--- src/rtl/debounce_pkg.sv ---
// ----------------------------------------------------------------------------
// debounce_pkg
//   Shared definitions for the button debouncer and related input
//   conditioning stages.
//
//   Contents:
//     db_state_e           - 2-bit FSM state encoding
//     DEF_STABLE_CYCLES    - default number of agreeing samples to accept
//     DEF_CNT_W            - default stability counter width
//     db_target_level()    - level that a given state holds or is checking for
// ----------------------------------------------------------------------------
package debounce_pkg;

    localparam int DEF_STABLE_CYCLES = 16;
    localparam int DEF_CNT_W         = 5;

    typedef enum logic [1:0] {
        IDLE_LOW   = 2'd0,
        CHECK_HIGH = 2'd1,
        IDLE_HIGH  = 2'd2,
        CHECK_LOW  = 2'd3
    } db_state_e;

    // Level the FSM is either resting at (IDLE_*) or heading towards (CHECK_*).
    function automatic logic db_target_level(input db_state_e st);
        return (st == CHECK_HIGH) || (st == IDLE_HIGH);
    endfunction

endpackage

--- src/rtl/sync_2ff.sv ---
// ----------------------------------------------------------------------------
// sync_2ff
//   Two-flop synchronizer for a single asynchronous bit. Reusable by any
//   stage that samples an input not generated in the clk domain.
//
//   Ports:
//     clk    in   sampling clock
//     reset  in   asynchronous active-low reset (both flops clear to 0)
//     d      in   asynchronous input
//     q      out  synchronized output (second flop)
// ----------------------------------------------------------------------------
module sync_2ff (
    input  logic clk,
    input  logic reset,
    input  logic d,
    output logic q
);

    // First flop may go metastable; only the second one is consumed.
    logic meta;

    always_ff @(posedge clk or negedge reset) begin
        if (!reset) begin
            meta <= 1'b0;
            q    <= 1'b0;
        end else begin
            meta <= d;
            q    <= meta;
        end
    end

endmodule

--- src/rtl/button_debouncer.sv ---
// ----------------------------------------------------------------------------
// button_debouncer
//   Turns a bouncing switch/button input into a clean level plus one-cycle
//   rise/fall pulses. A change of level is accepted only after STABLE_CYCLES
//   consecutive samples agree on the new value; any disagreeing sample
//   abandons the pending change.
//
//   Parameters:
//     STABLE_CYCLES  agreeing samples needed to accept a change (2 .. 2^CNT_W-1)
//     CNT_W          stability counter width (2^CNT_W > STABLE_CYCLES)
//
//   Ports:
//     clk         in   single clock, rising edge
//     reset       in   asynchronous active-low reset
//     btn_in      in   raw input
//     level       out  debounced level (registered)
//     rise_pulse  out  one-cycle pulse on level 0->1 (registered)
//     fall_pulse  out  one-cycle pulse on level 1->0 (registered)
//
//   Build option:
//     DEBOUNCE_SYNC_EN  when defined, btn_in passes through a 2-flop
//                       synchronizer first (adds 2 cycles of latency).
//                       When undefined, btn_in must already be synchronous
//                       to clk.
// ----------------------------------------------------------------------------
module button_debouncer
    import debounce_pkg::*;
#(
    parameter int STABLE_CYCLES = DEF_STABLE_CYCLES,
    parameter int CNT_W         = DEF_CNT_W
) (
    input  logic clk,
    input  logic reset,
    input  logic btn_in,
    output logic level,
    output logic rise_pulse,
    output logic fall_pulse
);

    // Count value at which the STABLE_CYCLES-th agreeing sample commits.
    localparam logic [CNT_W-1:0] CNT_LAST = CNT_W'(STABLE_CYCLES - 1);
    localparam logic [CNT_W-1:0] CNT_ONE  = CNT_W'(1);

    // ------------------------------------------------------------------
    // Sampled input
    // ------------------------------------------------------------------
    logic s;

`ifdef DEBOUNCE_SYNC_EN
    sync_2ff u_sync (
        .clk   (clk),
        .reset (reset),
        .d     (btn_in),
        .q     (s)
    );
`else
    assign s = btn_in;
`endif

    // ------------------------------------------------------------------
    // Debounce FSM
    //   cnt holds the number of agreeing samples seen so far while in a
    //   CHECK_* state; the sample that moves IDLE_* -> CHECK_* is the
    //   first, so entry loads 1. It saturates at CNT_LAST by construction
    //   (that value always leaves the CHECK_* state), so it never wraps.
    // ------------------------------------------------------------------
    db_state_e        state;
    logic [CNT_W-1:0] cnt;

    always_ff @(posedge clk or negedge reset) begin
        if (!reset) begin
            state      <= IDLE_LOW;
            cnt        <= '0;
            level      <= 1'b0;
            rise_pulse <= 1'b0;
            fall_pulse <= 1'b0;
        end else begin
            // Pulses are single-cycle: cleared unless set below.
            rise_pulse <= 1'b0;
            fall_pulse <= 1'b0;

            case (state)
                IDLE_LOW: begin
                    if (s) begin
                        state <= CHECK_HIGH;
                        cnt   <= CNT_ONE;
                    end else begin
                        cnt   <= '0;
                    end
                end

                CHECK_HIGH: begin
                    if (!s) begin
                        // Bounce: drop the pending rise without touching level.
                        state <= IDLE_LOW;
                        cnt   <= '0;
                    end else if (cnt == CNT_LAST) begin
                        state      <= IDLE_HIGH;
                        level      <= 1'b1;
                        rise_pulse <= 1'b1;
                        cnt        <= '0;
                    end else begin
                        cnt <= cnt + CNT_ONE;
                    end
                end

                IDLE_HIGH: begin
                    if (!s) begin
                        state <= CHECK_LOW;
                        cnt   <= CNT_ONE;
                    end else begin
                        cnt   <= '0;
                    end
                end

                CHECK_LOW: begin
                    if (s) begin
                        state <= IDLE_HIGH;
                        cnt   <= '0;
                    end else if (cnt == CNT_LAST) begin
                        state      <= IDLE_LOW;
                        level      <= 1'b0;
                        fall_pulse <= 1'b1;
                        cnt        <= '0;
                    end else begin
                        cnt <= cnt + CNT_ONE;
                    end
                end

                default: begin
                    // Unreachable with a 2-bit encoding; recover to the
                    // state that matches the current level.
                    state <= level ? IDLE_HIGH : IDLE_LOW;
                    cnt   <= '0;
                end
            endcase
        end
    end

    // Debug visibility: level the FSM is currently aiming for.
    logic target;
    assign target = db_target_level(state);

    // A committed level always agrees with the resting state's target.
    // (Kept as a named signal for waveform debug; no logic consumes it.)
    logic unused_target;
    assign unused_target = target;

endmodule

--- config.mk ---
export PLATFORM = ihp-sg13g2
export DESIGN_NAME = button_debouncer
export DESIGN_NICKNAME = d
export VERILOG_FILES = /design/src/rtl/debounce_pkg.sv /design/src/rtl/sync_2ff.sv /design/src/rtl/button_debouncer.sv
export SDC_FILE = /design/constraint.sdc
export NUM_CORES = 1
export LEC_CHECK = 0
export ABC_AREA = 1
export BUFFER_PORTS_ARGS = -buffer_cell sg13g2_buf_2
export CAP_MARGIN = 25
export CORE_AREA = 18 18 81 84
export CTS_CLUSTER_DIAMETER = 60
export DETAILED_ROUTE_END_ITERATION = 7
export DIE_AREA = 0 0 99 102
export PLACE_DENSITY = 0.4
export REMOVE_ABC_BUFFERS = 1
export SETUP_SLACK_MARGIN = 0.1
export SLEW_MARGIN = 25
export SYNTH_ARGS = -nofsm -noshare
export SYNTH_HDL_FRONTEND = slang
export SYNTH_HIERARCHICAL = 1
export SYNTH_SLANG_ARGS = --single-unit
--- constraint.sdc ---
create_clock -name clk -period 0.8 [get_ports clk]
set_clock_uncertainty 0.05 [all_clocks]
set_input_delay 0.04 -clock clk [delete_from_list [all_inputs] [get_ports clk]]
set_output_delay 0.04 -clock clk [all_outputs]
set_load 0.05 [all_outputs]
* Yosys cells after proc, flatten, opt, wreduce, memory -nomap -nowiden
Index checks and enable logic that the tools add are counted.
** Operators by class
- $add $sub $neg :: 1
- Equal/unequal tests :: 12
- Muxes and demuxes :: 23
- Reduce and logical (&&, ||, !) cells :: 4
** Operators by type and width (number)
- $pmux W5 S4 :: 1
- $mux W5 :: 3
- $mux W2 :: 6
- $ne A2 B2 Y1 const B :: 6
- $mux W1 :: 11
- $pmux W2 S4 :: 1
- $ne A3 B3 Y1 const B :: 2
- $add A5 B1 Y5 const B :: 1
- $eq A5 B4 Y1 const B :: 1
- $reduce_and A5 Y1 :: 1
- $eq A2 B2 Y1 const B :: 2
- $reduce_and A4 Y1 :: 1
- $eq A2 B1 Y1 const B :: 1
- $logic_not A2 Y1 :: 1
- $pmux W1 S2 :: 1
- $reduce_bool A2 Y1 :: 1
** Storage, ports and cells
- Register bits :: 10
- Input port bits :: 3
- Output and inout port bits :: 3
- Word-level logic and storage cells :: 45

* Depth between registers and ports, before layout
Gate-level depths: netlist of the first run.
- Depth in word-level cells :: 4
- Gate-level depth with buffers :: 6
- Depth with buffers taken out :: 6

* Worst setup path before layout of the first run
No wires, ideal clock.
- Path kind :: register to register
- From :: register cnt[0]
- To :: register level
- Setup time :: 0.121 ns
- Data arrival time :: 0.571 ns
- Data required time :: 0.629 ns
- Setup slack :: 0.059 ns
- Cell stages (with the launch flop) :: 6
- Path buffers :: 0
- Clock period less this slack :: 0.741 ns
- Path through :: dfrbpq_1 nand2_2 nor3_2 nand3_1 nand2_1 nand2_1
** On the way
- Word-level cells in the longest chain between the ends :: 3
- Elaborated cells on any way between the ends :: 4
- Those cells by class :: eq/ne: 3; reduce/logical: 1
** Ends and longest elaborated chain
- from (decl) :: line button_debouncer.sv:68 : logic [CNT_W-1:0] cnt;
- from (signal assigned) :: line button_debouncer.sv:103 : cnt <= cnt + CNT_ONE;
- from (signal assigned) :: line button_debouncer.sv:126 : cnt <= cnt + CNT_ONE;
- $eq A5 B4 Y1 * :: line button_debouncer.sv:97, button_debouncer.sv:120
- $ne A2 B2 Y1 (no source line)
- $reduce_and A5 Y1 (no source line) *
- to (signal assigned) :: line button_debouncer.sv:74 : level <= 1'b0;
- to (signal assigned) :: line button_debouncer.sv:99 : level <= 1'b1;
- to (signal assigned) :: line button_debouncer.sv:122 : level <= 1'b0;
- to (decl) :: line button_debouncer.sv:35 : output logic level,
Mark *: on every way between the ends. The rest lies on a longest branch, timed or not.
A chain may end at the register's enable or synchronous reset.

* Worst setup path after layout of the first run
- From :: register cnt[1]
- To :: register cnt[3]
** On the way
- Word-level cells in the longest chain between the ends :: 4
- Elaborated cells on any way between the ends :: 6
- Those cells by class :: add/sub: 1; eq/ne: 1; mux: 4
** Ends and longest elaborated chain
- $add A5 B1 Y5 or $eq A5 B4 Y1 (tied branches)
- $mux W5 * :: line button_debouncer.sv:97, button_debouncer.sv:120
- $mux W5 (on tied branches) :: line button_debouncer.sv:117, button_debouncer.sv:93
- $pmux W5 S4 * :: line button_debouncer.sv:82 : case (state)
Marked as above.

==> run_results.csv, run 1 <==
group,metric,value,unit
global_routing,antenna_found_initial,0,
min_path,hp-class,"in2reg",
yosys,seq_area_frac_synth,64.3,%
job,max-cap-violations,0,
yosys,ys_types,14,
sta,fmax,1260,MHz
route,ant_nets,0,
route,wl_metal4,9,um
sta,drv_fanout,0,
yosys,yosys.area.top_type,"dfrbpq_1",
yosys,yosys_warnings,3,
global_routing,grt_pass1_vias,351,
route,wl_per_cell,18.4,um
clocking,cts_tree,"done",
sta,hold_viol,0,
sta,slew_headroom,93.8,%
min_path,whs_path_depth,3,
route,drc_errors,0,
power_and_ir_drop,p_leak,0.194,uW
critical_path,path_max_fanout,5,
floorplan,start_util,19.0,%
clocking,htree_levels,1,
yosys,synth_area,762,um^2
sta,period_share,99.3,%
yosys,yosys_register_bits,10,
route,drt-metal2-wl,597,um
finish,areaGrowthSynthToFinish,23.3,%
sta,setup_viol,0,
sta,drv_slew,0,
route,vias,317,
sta,hold-worst-slack,0.0381,ns
global_routing,overflow,0,
critical_path,worstRegToRegCells,5,
place,io_buffers,5,
global_routing,grt_start_max_net_pins,9,
global_routing,grt_pass1_wl,1940,um
clocking,clock_latency,0.16,ns
yosys,netlist_instances,43,
sta,setup_tns,0,ns
place,placed_area,853,um^2
clocking,root_buffer,"buf_2",
floorplan,io_pins,6,
route,finalWirelength,1100,um
floorplan,num_rows,17,
global_routing,grtUsageTotal,1.87,%
critical_path,cp.required,0.80,ns
critical_path,worstPathArrival,0.79,ns
floorplan,die_x,99,um
place,gp_congestion,0.439,
sta,rsz0062_at_grt,"true",
finish,fin_util,23.4,%
yosys,avgSynthCellArea,17.7,um^2
floorplan,die-height,102,um
clocking,cts_buffer_depth,2,
power_and_ir_drop,pwr_density_cell,940,nW/um^2
route,drtIter0Drc,40,
floorplan,floorplan.tapcells,0,
sta,worst_pin_slew,0.156,ns
sta,min_period,0.794,ns
clocking,cts_buffers,3,
critical_path,criticalPathCategory,"reg2reg",
run_status,status,"finished, final reports clean",
yosys,ys_top_cells_by_area,"dfrbpq_1 (64%), inv_1 (6.4%), nor3_1 (6.0%), nand2_1 (4.8%), nand3_1 (3.6%)",
critical_path,endpoint_kind,"flop",
finish,drive_gt1_share,26.7,%
yosys,yosysTopAreaCellShare,64.3,%
clocking,cts_sinks,10,
route,vias_per_cell,5.28,
route,drt_pass1_iterations,2,
finish,stdcell_area,940,um^2
place,dpl.hpwl,856,um
finish,n_antenna_cell,0,
floorplan,die_area,10100,um^2
clocking,clkTransAtPathRegs,0.06,ns
floorplan,core_area,4010,um^2
critical_path,crit_path_start_kind,"flop",
power_and_ir_drop,irDropWorstVdd,0.00336,V
finish,fin_nets,65,
route,dr_wl_metal3,496,um
[cell usage in the layout (no fill, tap or decap)]
| master | synthesis | layout |
|---|---|---|
| nand2_1 | 5 | 5 |
| nand2b_2 | 0 | 1 |
| a21oi_1 | 1 | 1 |
| xnor2_1 | 1 | 1 |
| inv_1 | 9 | 9 |
| dfrbpq_2 | 0 | 1 |
| nand4_1 | 1 | 1 |
| nand2_2 | 1 | 1 |
| dfrbpq_1 | 10 | 9 |
| nand3_1 | 3 | 3 |
| nor3_1 | 5 | 2 |
| and3_1 | 1 | 1 |
| nor3_2 | 1 | 4 |
| buf_1 | 0 | 7 |
| nor2_1 | 3 | 3 |
| dlygate4sd3_1 | 0 | 1 |
| nor2b_1 | 1 | 1 |
| buf_2 | 0 | 9 |
[synthesized netlist by cell type]
library cell  count
a21oi_1           1
and3_1            1
dfrbpq_1         10
inv_1             9
nand2_1           5
nand2_2           1
nand2b_1          1
nand3_1           3
nand4_1           1
nor2_1            3
nor2b_1           1
nor3_1            5
nor3_2            1
xnor2_1           1
[state kept, by name (all words and copies together), names as in the netlist]
| name | count |
|---|---|
| cnt | 5 |
| state | 2 |
| fall_pulse | 1 |
| level | 1 |
| rise_pulse | 1 |
[worst paths after layout]
path | start | end | slack (ns)
max | cnt[1] | cnt[3] | 0.006
min | btn_in | state[1] | 0.04
max reg2reg | cnt[1] | cnt[3] | 0.006
min reg2reg | level | level | 0.25
max in group asynchronous | reset | fall_pulse | 0.13
min in group asynchronous | reset | state[1] | 0.37
[metrics by stage]
step                      worst slack (ns)  std cells  total power (uW)
after global placement             -0.0208         54               714
final                              0.00557         60               883
after detailed placement           -0.0185         54               714
after global routing               -0.0807         60               920
after CTS                         -0.00813         59               888
after floorplan                     0.0586         43               696
[worst max-delay path, stage by stage (launching register included)]
cell and delay (ns):
dfrbpq_1 0.20, nand2_2 0.06, nor3_2 0.14, buf_1 0.13, buf_1 0.07, nor3_1 0.03
[per-layer routing]
| layer | part of all wire [%] | GRT usage (%) |
|---|---|---|
| Metal2 | 54 | 4.84 |
| Metal3 | 45 | 2.82 |
| Metal4 | 0.82 | 0 |
| Metal5 | 0 | 0 |
[where the power goes]
group / internal (uW) / switching [uW]
logic: 15.8 / 19.3
registers: 672 / 3.34
clock network: 74.6 / 98.2
total: 762 / 121
[cells by family after synthesis]
kind of cell / after synthesis / share of synthesized area [%]
simple gates: 22 / 26.2
flops: 10 / 64.3
buf+inv: 9 / 6.43
compound gates: 1 / 1.19
xor+xnor: 1 / 1.90
[final cells by class]
| class | count | area [um^2] |
|---|---|---|
| clock buffers | 3 | 27.2 |
| fillers | 287 | 3070 |
| inverters | 9 | 49.0 |
| multi-input cells | 24 | 250 |
| flip-flops and latches | 10 | 492 |
| repair buffers | 14 | 122 |
[repair_timing]
action	CTS	global route
setup endpoints to repair	9	9
setup buffers	2	0
pin swaps	1	1
hold buffers	0	1
hold endpoints to repair	0	2
resized for setup	1	4
No activity file was read; power rests on OpenSTA's default activity.
==> inputs of run 2 (changes only) <==
Settings changed: TNS_END_PERCENT set to 100.
Clock period 0.8 ns to 0.9 ns, I/O delays scaled along.
==> run_results.csv, run 2 (same netlist as run 1, synthesis figures left out) <==
group,metric,value,unit
run_status,status,"finished, final reports clean",
place,pre_cts_ws,0.0664,ns
critical_path,endpoint_kind,"flop",
sta,worst_pin_slew,0.167,ns
sta,setup_viol,0,
sta,hold_viol,0,
power_and_ir_drop,p_leak,0.194,uW
clocking,cts_buffer_depth,2,
route,wl_per_cell,19.4,um
route,drt_pass1_iterations,3,
global_routing,grt_pass1_vias,327,
critical_path,cp_slowest_cell,"dfrbpq_2",
global_routing,grt_pass1_wl,1890,um
critical_path,crit_path_frequent_cell,"nand2_1",
route,drc_errors,0,
clocking,root_buffer,"buf_2",
global_routing,overflow,0,
min_path,whs_path_depth,3,
floorplan,die_x,99,um
place,dpl.hpwl,826,um
place,gp_congestion,0.440,
place,io_buffers,5,
finish,fin_nets,66,
floorplan,num_rows,17,
sta,drv_slew,0,
clocking,cts_sinks,10,
finish,multiInputGateArea,243,um^2
critical_path,worstPathArrival,0.82,ns
sta,slew_headroom,93.3,%
sta,hold-worst-slack,0.0442,ns
sta,min_period,0.826,ns
critical_path,cp.required,0.89,ns
critical_path,path_delay_family,"simple AND/OR/NAND/NOR gates",
finish,regMostFlops,"cnt",
floorplan,die_area,10100,um^2
sta,setup_ws,0.0742,ns
global_routing,grt_start_max_net_pins,9,
sta,setup_tns,0,ns
critical_path,rrSetupSlack,0.07,ns
sta,rsz0062_at_grt,"true",
critical_path,critPathMaxStageDelay,0.21,ns
sta,fmax,1210,MHz
critical_path,path_max_fanout,6,
floorplan,io_pins,6,
route,finalWirelength,1180,um
finish,nFillCells,286,
critical_path,cp_num_buf_inv,0,
finish,final_common_cell,"buf_2",
floorplan,die-height,102,um
min_path,hp-class,"in2reg",
critical_path,crit_path_start_kind,"flop",
min_path,hold_path_end,"state[1]",
power_and_ir_drop,irDropWorstVdd,0.00418,V
critical_path,reg2reg_from,"cnt[0]",
clocking,cts_tree,"done",
finish,n_antenna_cell,0,
finish,drive_gt1_share,31.1,%
critical_path,rr_endpoint,"level",
clocking,htree_levels,1,
clocking,clock_latency,0.16,ns
finish,final_cell_mix,"buf_2 (10), inv_1 (8), dfrbpq_1 (7), buf_1 (7), nand2_1 (5)",
clocking,cts_buffers,3,
critical_path,worstRegToRegCells,5,
floorplan,core_area,4010,um^2
finish,largest_reg_flops,5,
critical_path,criticalPathCategory,"reg2reg",
power_and_ir_drop,pwr_density_cell,828,nW/um^2
critical_path,path_cells,"nand2_2, nor3_2, nand3_1, nand2_1, nand2_1",
route,ant_nets,0,
global_routing,antenna_found_initial,0,
route,drtIter0Drc,12,
job,max-cap-violations,0,
sta,period_share,91.8,%
power_and_ir_drop,total_power,784,uW
floorplan,start_util,19.0,%
finish,areaGrowthSynthToFinish,24.3,%
min_path,min-delay-start,"btn_in",
floorplan,floorplan.tapcells,0,
global_routing,grtUsageTotal,1.91,%
critical_path,cp_num_cells,5,
route,vias_per_cell,5.18,
clocking,clkTransAtPathRegs,0.06,ns
route,vias,316,
finish,area.sequential,495,um^2
finish,reg_top3,"cnt x5, state x2",
sta,drv_fanout,0,
finish,fin_util,23.6,%
[run 2: cell types whose count changed in the layout (fill, tap and decap cells not counted)]
cell / before / now
nor3_1: 2 / 3
inv_2: 0 / 1
nor3_2: 4 / 3
dfrbpq_1: 9 / 7
buf_2: 9 / 10
inv_1: 9 / 8
dfrbpq_2: 1 / 3
[run 2: worst max-delay path by stage]
| stage | startpoint | endpoint | slack, ns |
|---|---|---|---|
| 3_3_place_gp | cnt[0] | state[0] | 0.06 |
| 2_1_floorplan | cnt[0] | level | 0.16 |
| 5_1_grt | cnt[0] | state[1] | -0.03 |
| 3_5_place_dp | cnt[0] | level | 0.07 |
| 4_1_cts | cnt[1] | level | 0.07 |
| 6_report | cnt[0] | level | 0.07 |
[run 2: area by class of cell]
cell class | instances | share of cell area [%]
Inverter | 9 | 5.36
Timing Repair Buffer | 15 | 13.8
Clock buffer | 3 | 2.87
Multi-Input combinational cell | 24 | 25.7
Sequential cell | 10 | 52.3
[run 2: power breakdown]
group          internal (uW)  switching (uW)  total [uW]
combinational           13.1            15.6        28.6
sequential               599            4.26         604
clock                   66.2            85.6         152
[run 2: worst min-delay path: stages]
cell	delay [ns]
buf_2	0.08
nand4_1	0.05
nand2_1	0.05
[run 2: metal layers]
metal	up-vias	GRT usage, %	wire length [um]
Metal5	-	0	0
Metal4	0	0	14
Metal3	4	2.56	505
Metal2	133	5.36	662
Metal1	179	-	-
[run 2: metrics by stage]
stage	instances	cell area, um^2
after floorplan	43	762
after global placement	50	824
after detailed placement	50	824
after CTS	58	893
after global routing	61	947
final	61	947
[run 2: repair_timing]
action                                  in CTS  in global routing
setup buffers                                5                  2
hold endpoints to repair                     0                  2
gates resized for setup                      3                  5
hold buffers                                 0                  1
pin swaps                                    1                  3
endpoints found under the setup margin       5                  9
==> inputs of run 3 (changes only) <==
Settings changed: PLACE_DENSITY 0.4 to 0.36.
==> run_results.csv, run 3 (same netlist as run 1, synthesis figures left out) <==
group,metric,value,unit
route,ant_nets,0,
global_routing,overflow,0,
global_routing,grtUsageTotal,1.78,%
route,drc_errors,0,
floorplan,core_area,4010,um^2
finish,fin_nets,62,
finish,n_antenna_cell,0,
clocking,cts_buffer_depth,2,
finish,final_cell_mix,"inv_1 (9), buf_2 (9), dfrbpq_1 (7)",
job,max-cap-violations,0,
place,placedCellCount,51,
critical_path,cp.required,0.90,ns
global_routing,grt_start_max_net_pins,8,
power_and_ir_drop,switchingPower,107,uW
route,drtIter0Drc,16,
power_and_ir_drop,p_clk_share,19.9,%
power_and_ir_drop,seqPwrFrac,77.1,%
power_and_ir_drop,irDropWorstVdd,0.00198,V
critical_path,rr_endpoint,"level",
clocking,cts_buffers,3,
finish,fin_util,22.4,%
critical_path,rrSetupSlack,0.13,ns
floorplan,io_pins,6,
finish,largest_reg_flops,5,
sta,setup_viol,0,
sta,period_share,85.5,%
finish,areaGrowthSynthToFinish,17.9,%
floorplan,floorplan.tapcells,0,
global_routing,grt_pass1_vias,338,
sta,setup_ws,0.130,ns
sta,fmax,1300,MHz
sta,min_period,0.770,ns
floorplan,die_x,99,um
power_and_ir_drop,p_int,675,uW
finish,stdcell_count,57,
route,vias_per_cell,5.28,
critical_path,path_max_fanout,5,
sta,setup_tns,0,ns
floorplan,die-height,102,um
clocking,clkTransAtPathRegs,0.06,ns
clocking,root_buffer,"buf_2",
sta,drv_slew,0,
critical_path,criticalPathCategory,"reg2reg",
critical_path,endpoint_kind,"flop",
place,io_buffers,5,
finish,regMostFlops,"cnt",
clocking,clock_latency,0.16,ns
min_path,hp-class,"in2reg",
sta,drv_fanout,0,
run_status,status,"finished, final reports clean",
global_routing,grt_pass1_wl,1830,um
finish,reg_top3,"cnt x5, state x2",
sta,slew_headroom,94.2,%
clocking,cts_tree,"done",
finish,drive_gt1_share,28.1,%
critical_path,reg2reg_from,"cnt[1]",
power_and_ir_drop,sw_frac_of_total,13.7,%
route,finalWirelength,1090,um
place,pre_cts_ws,0.0975,ns
min_path,hold_path_end,"state[1]",
sta,hold_viol,0,
floorplan,start_util,19.0,%
critical_path,worstPathArrival,0.77,ns
power_and_ir_drop,pwr_density_cell,871,nW/um^2
place,gp_congestion,0.436,
power_and_ir_drop,comb_power_share,3.0,%
power_and_ir_drop,p_leak,0.194,uW
clocking,htree_levels,1,
min_path,whs_path_depth,3,
sta,rsz0062_at_grt,"true",
route,vias,301,
sta,worst_pin_slew,0.145,ns
critical_path,worstRegToRegCells,5,
min_path,min-delay-start,"btn_in",
critical_path,crit_path_start_kind,"flop",
floorplan,num_rows,17,
global_routing,antenna_found_initial,0,
place,dpl.hpwl,846,um
clocking,cts_sinks,10,
route,wl_per_cell,19.1,um
clocking,hold_buffers,0,
route,drt_pass1_iterations,4,
floorplan,die_area,10100,um^2
-- run 3: worst max-delay path, stage by stage, from the launching register on --
cell	delay, ns
dfrbpq_2	0.20
nand2_2	0.06
nor3_2	0.13
nand3_1	0.13
nand2_1	0.05
nand2_1	0.04
-- run 3: repair_timing --
action                                  4_1_cts  5_1_grt
pin swaps                                     0        3
setup buffers                                 0        3
endpoints found under the setup margin        3        8
endpoints found under the hold margin         0        0
gates resized for setup                       1        5
-- run 3: layout make-up --
type                            count  area (um^2)
Clock buffer                        3         27.2
Fill cell                         296         3110
Inverter                            9         49.0
Multi-Input combinational cell     24          236
Sequential cell                    10          495
Timing Repair Buffer               11         90.7
-- run 3: how the worst max path moves through the flow --
stage,from,end,slack [ns]
after floorplan,cnt[0],level,0.16
after global routing,cnt[1],level,0.04
after CTS,cnt[1],state[1],0.1
after global placement,cnt[0],state[1],0.09
final,cnt[1],level,0.13
after detailed placement,cnt[0],state[1],0.1
-- run 3: through the flow --
step | total power (uW) | hold WS, ns | cell area (um^2)
floorplan | 618 | 0.0920 | 762
global placement | 633 | 0.224 | 829
detailed placement | 633 | 0.222 | 829
CTS | 787 | 0.0463 | 858
global route | 807 | 0.0563 | 898
finish | 782 | 0.0439 | 898
-- run 3: power by group through the flow --
stage,combinational [uW],sequential [uW],clock [uW]
finish,23.6,603,155
global route,26.6,602,178
CTS,21.8,602,163
detailed placement,21.8,611,0
global placement,22.0,611,0
floorplan,8.33,610,0
-- run 3: layer usage --
layer	vias to the layer above	track usage (%)	wire length (um)
Metal1	173	-	-
Metal4	0	0	10
Metal3	4	2.53	434
Metal5	-	0	0
Metal2	124	4.84	641
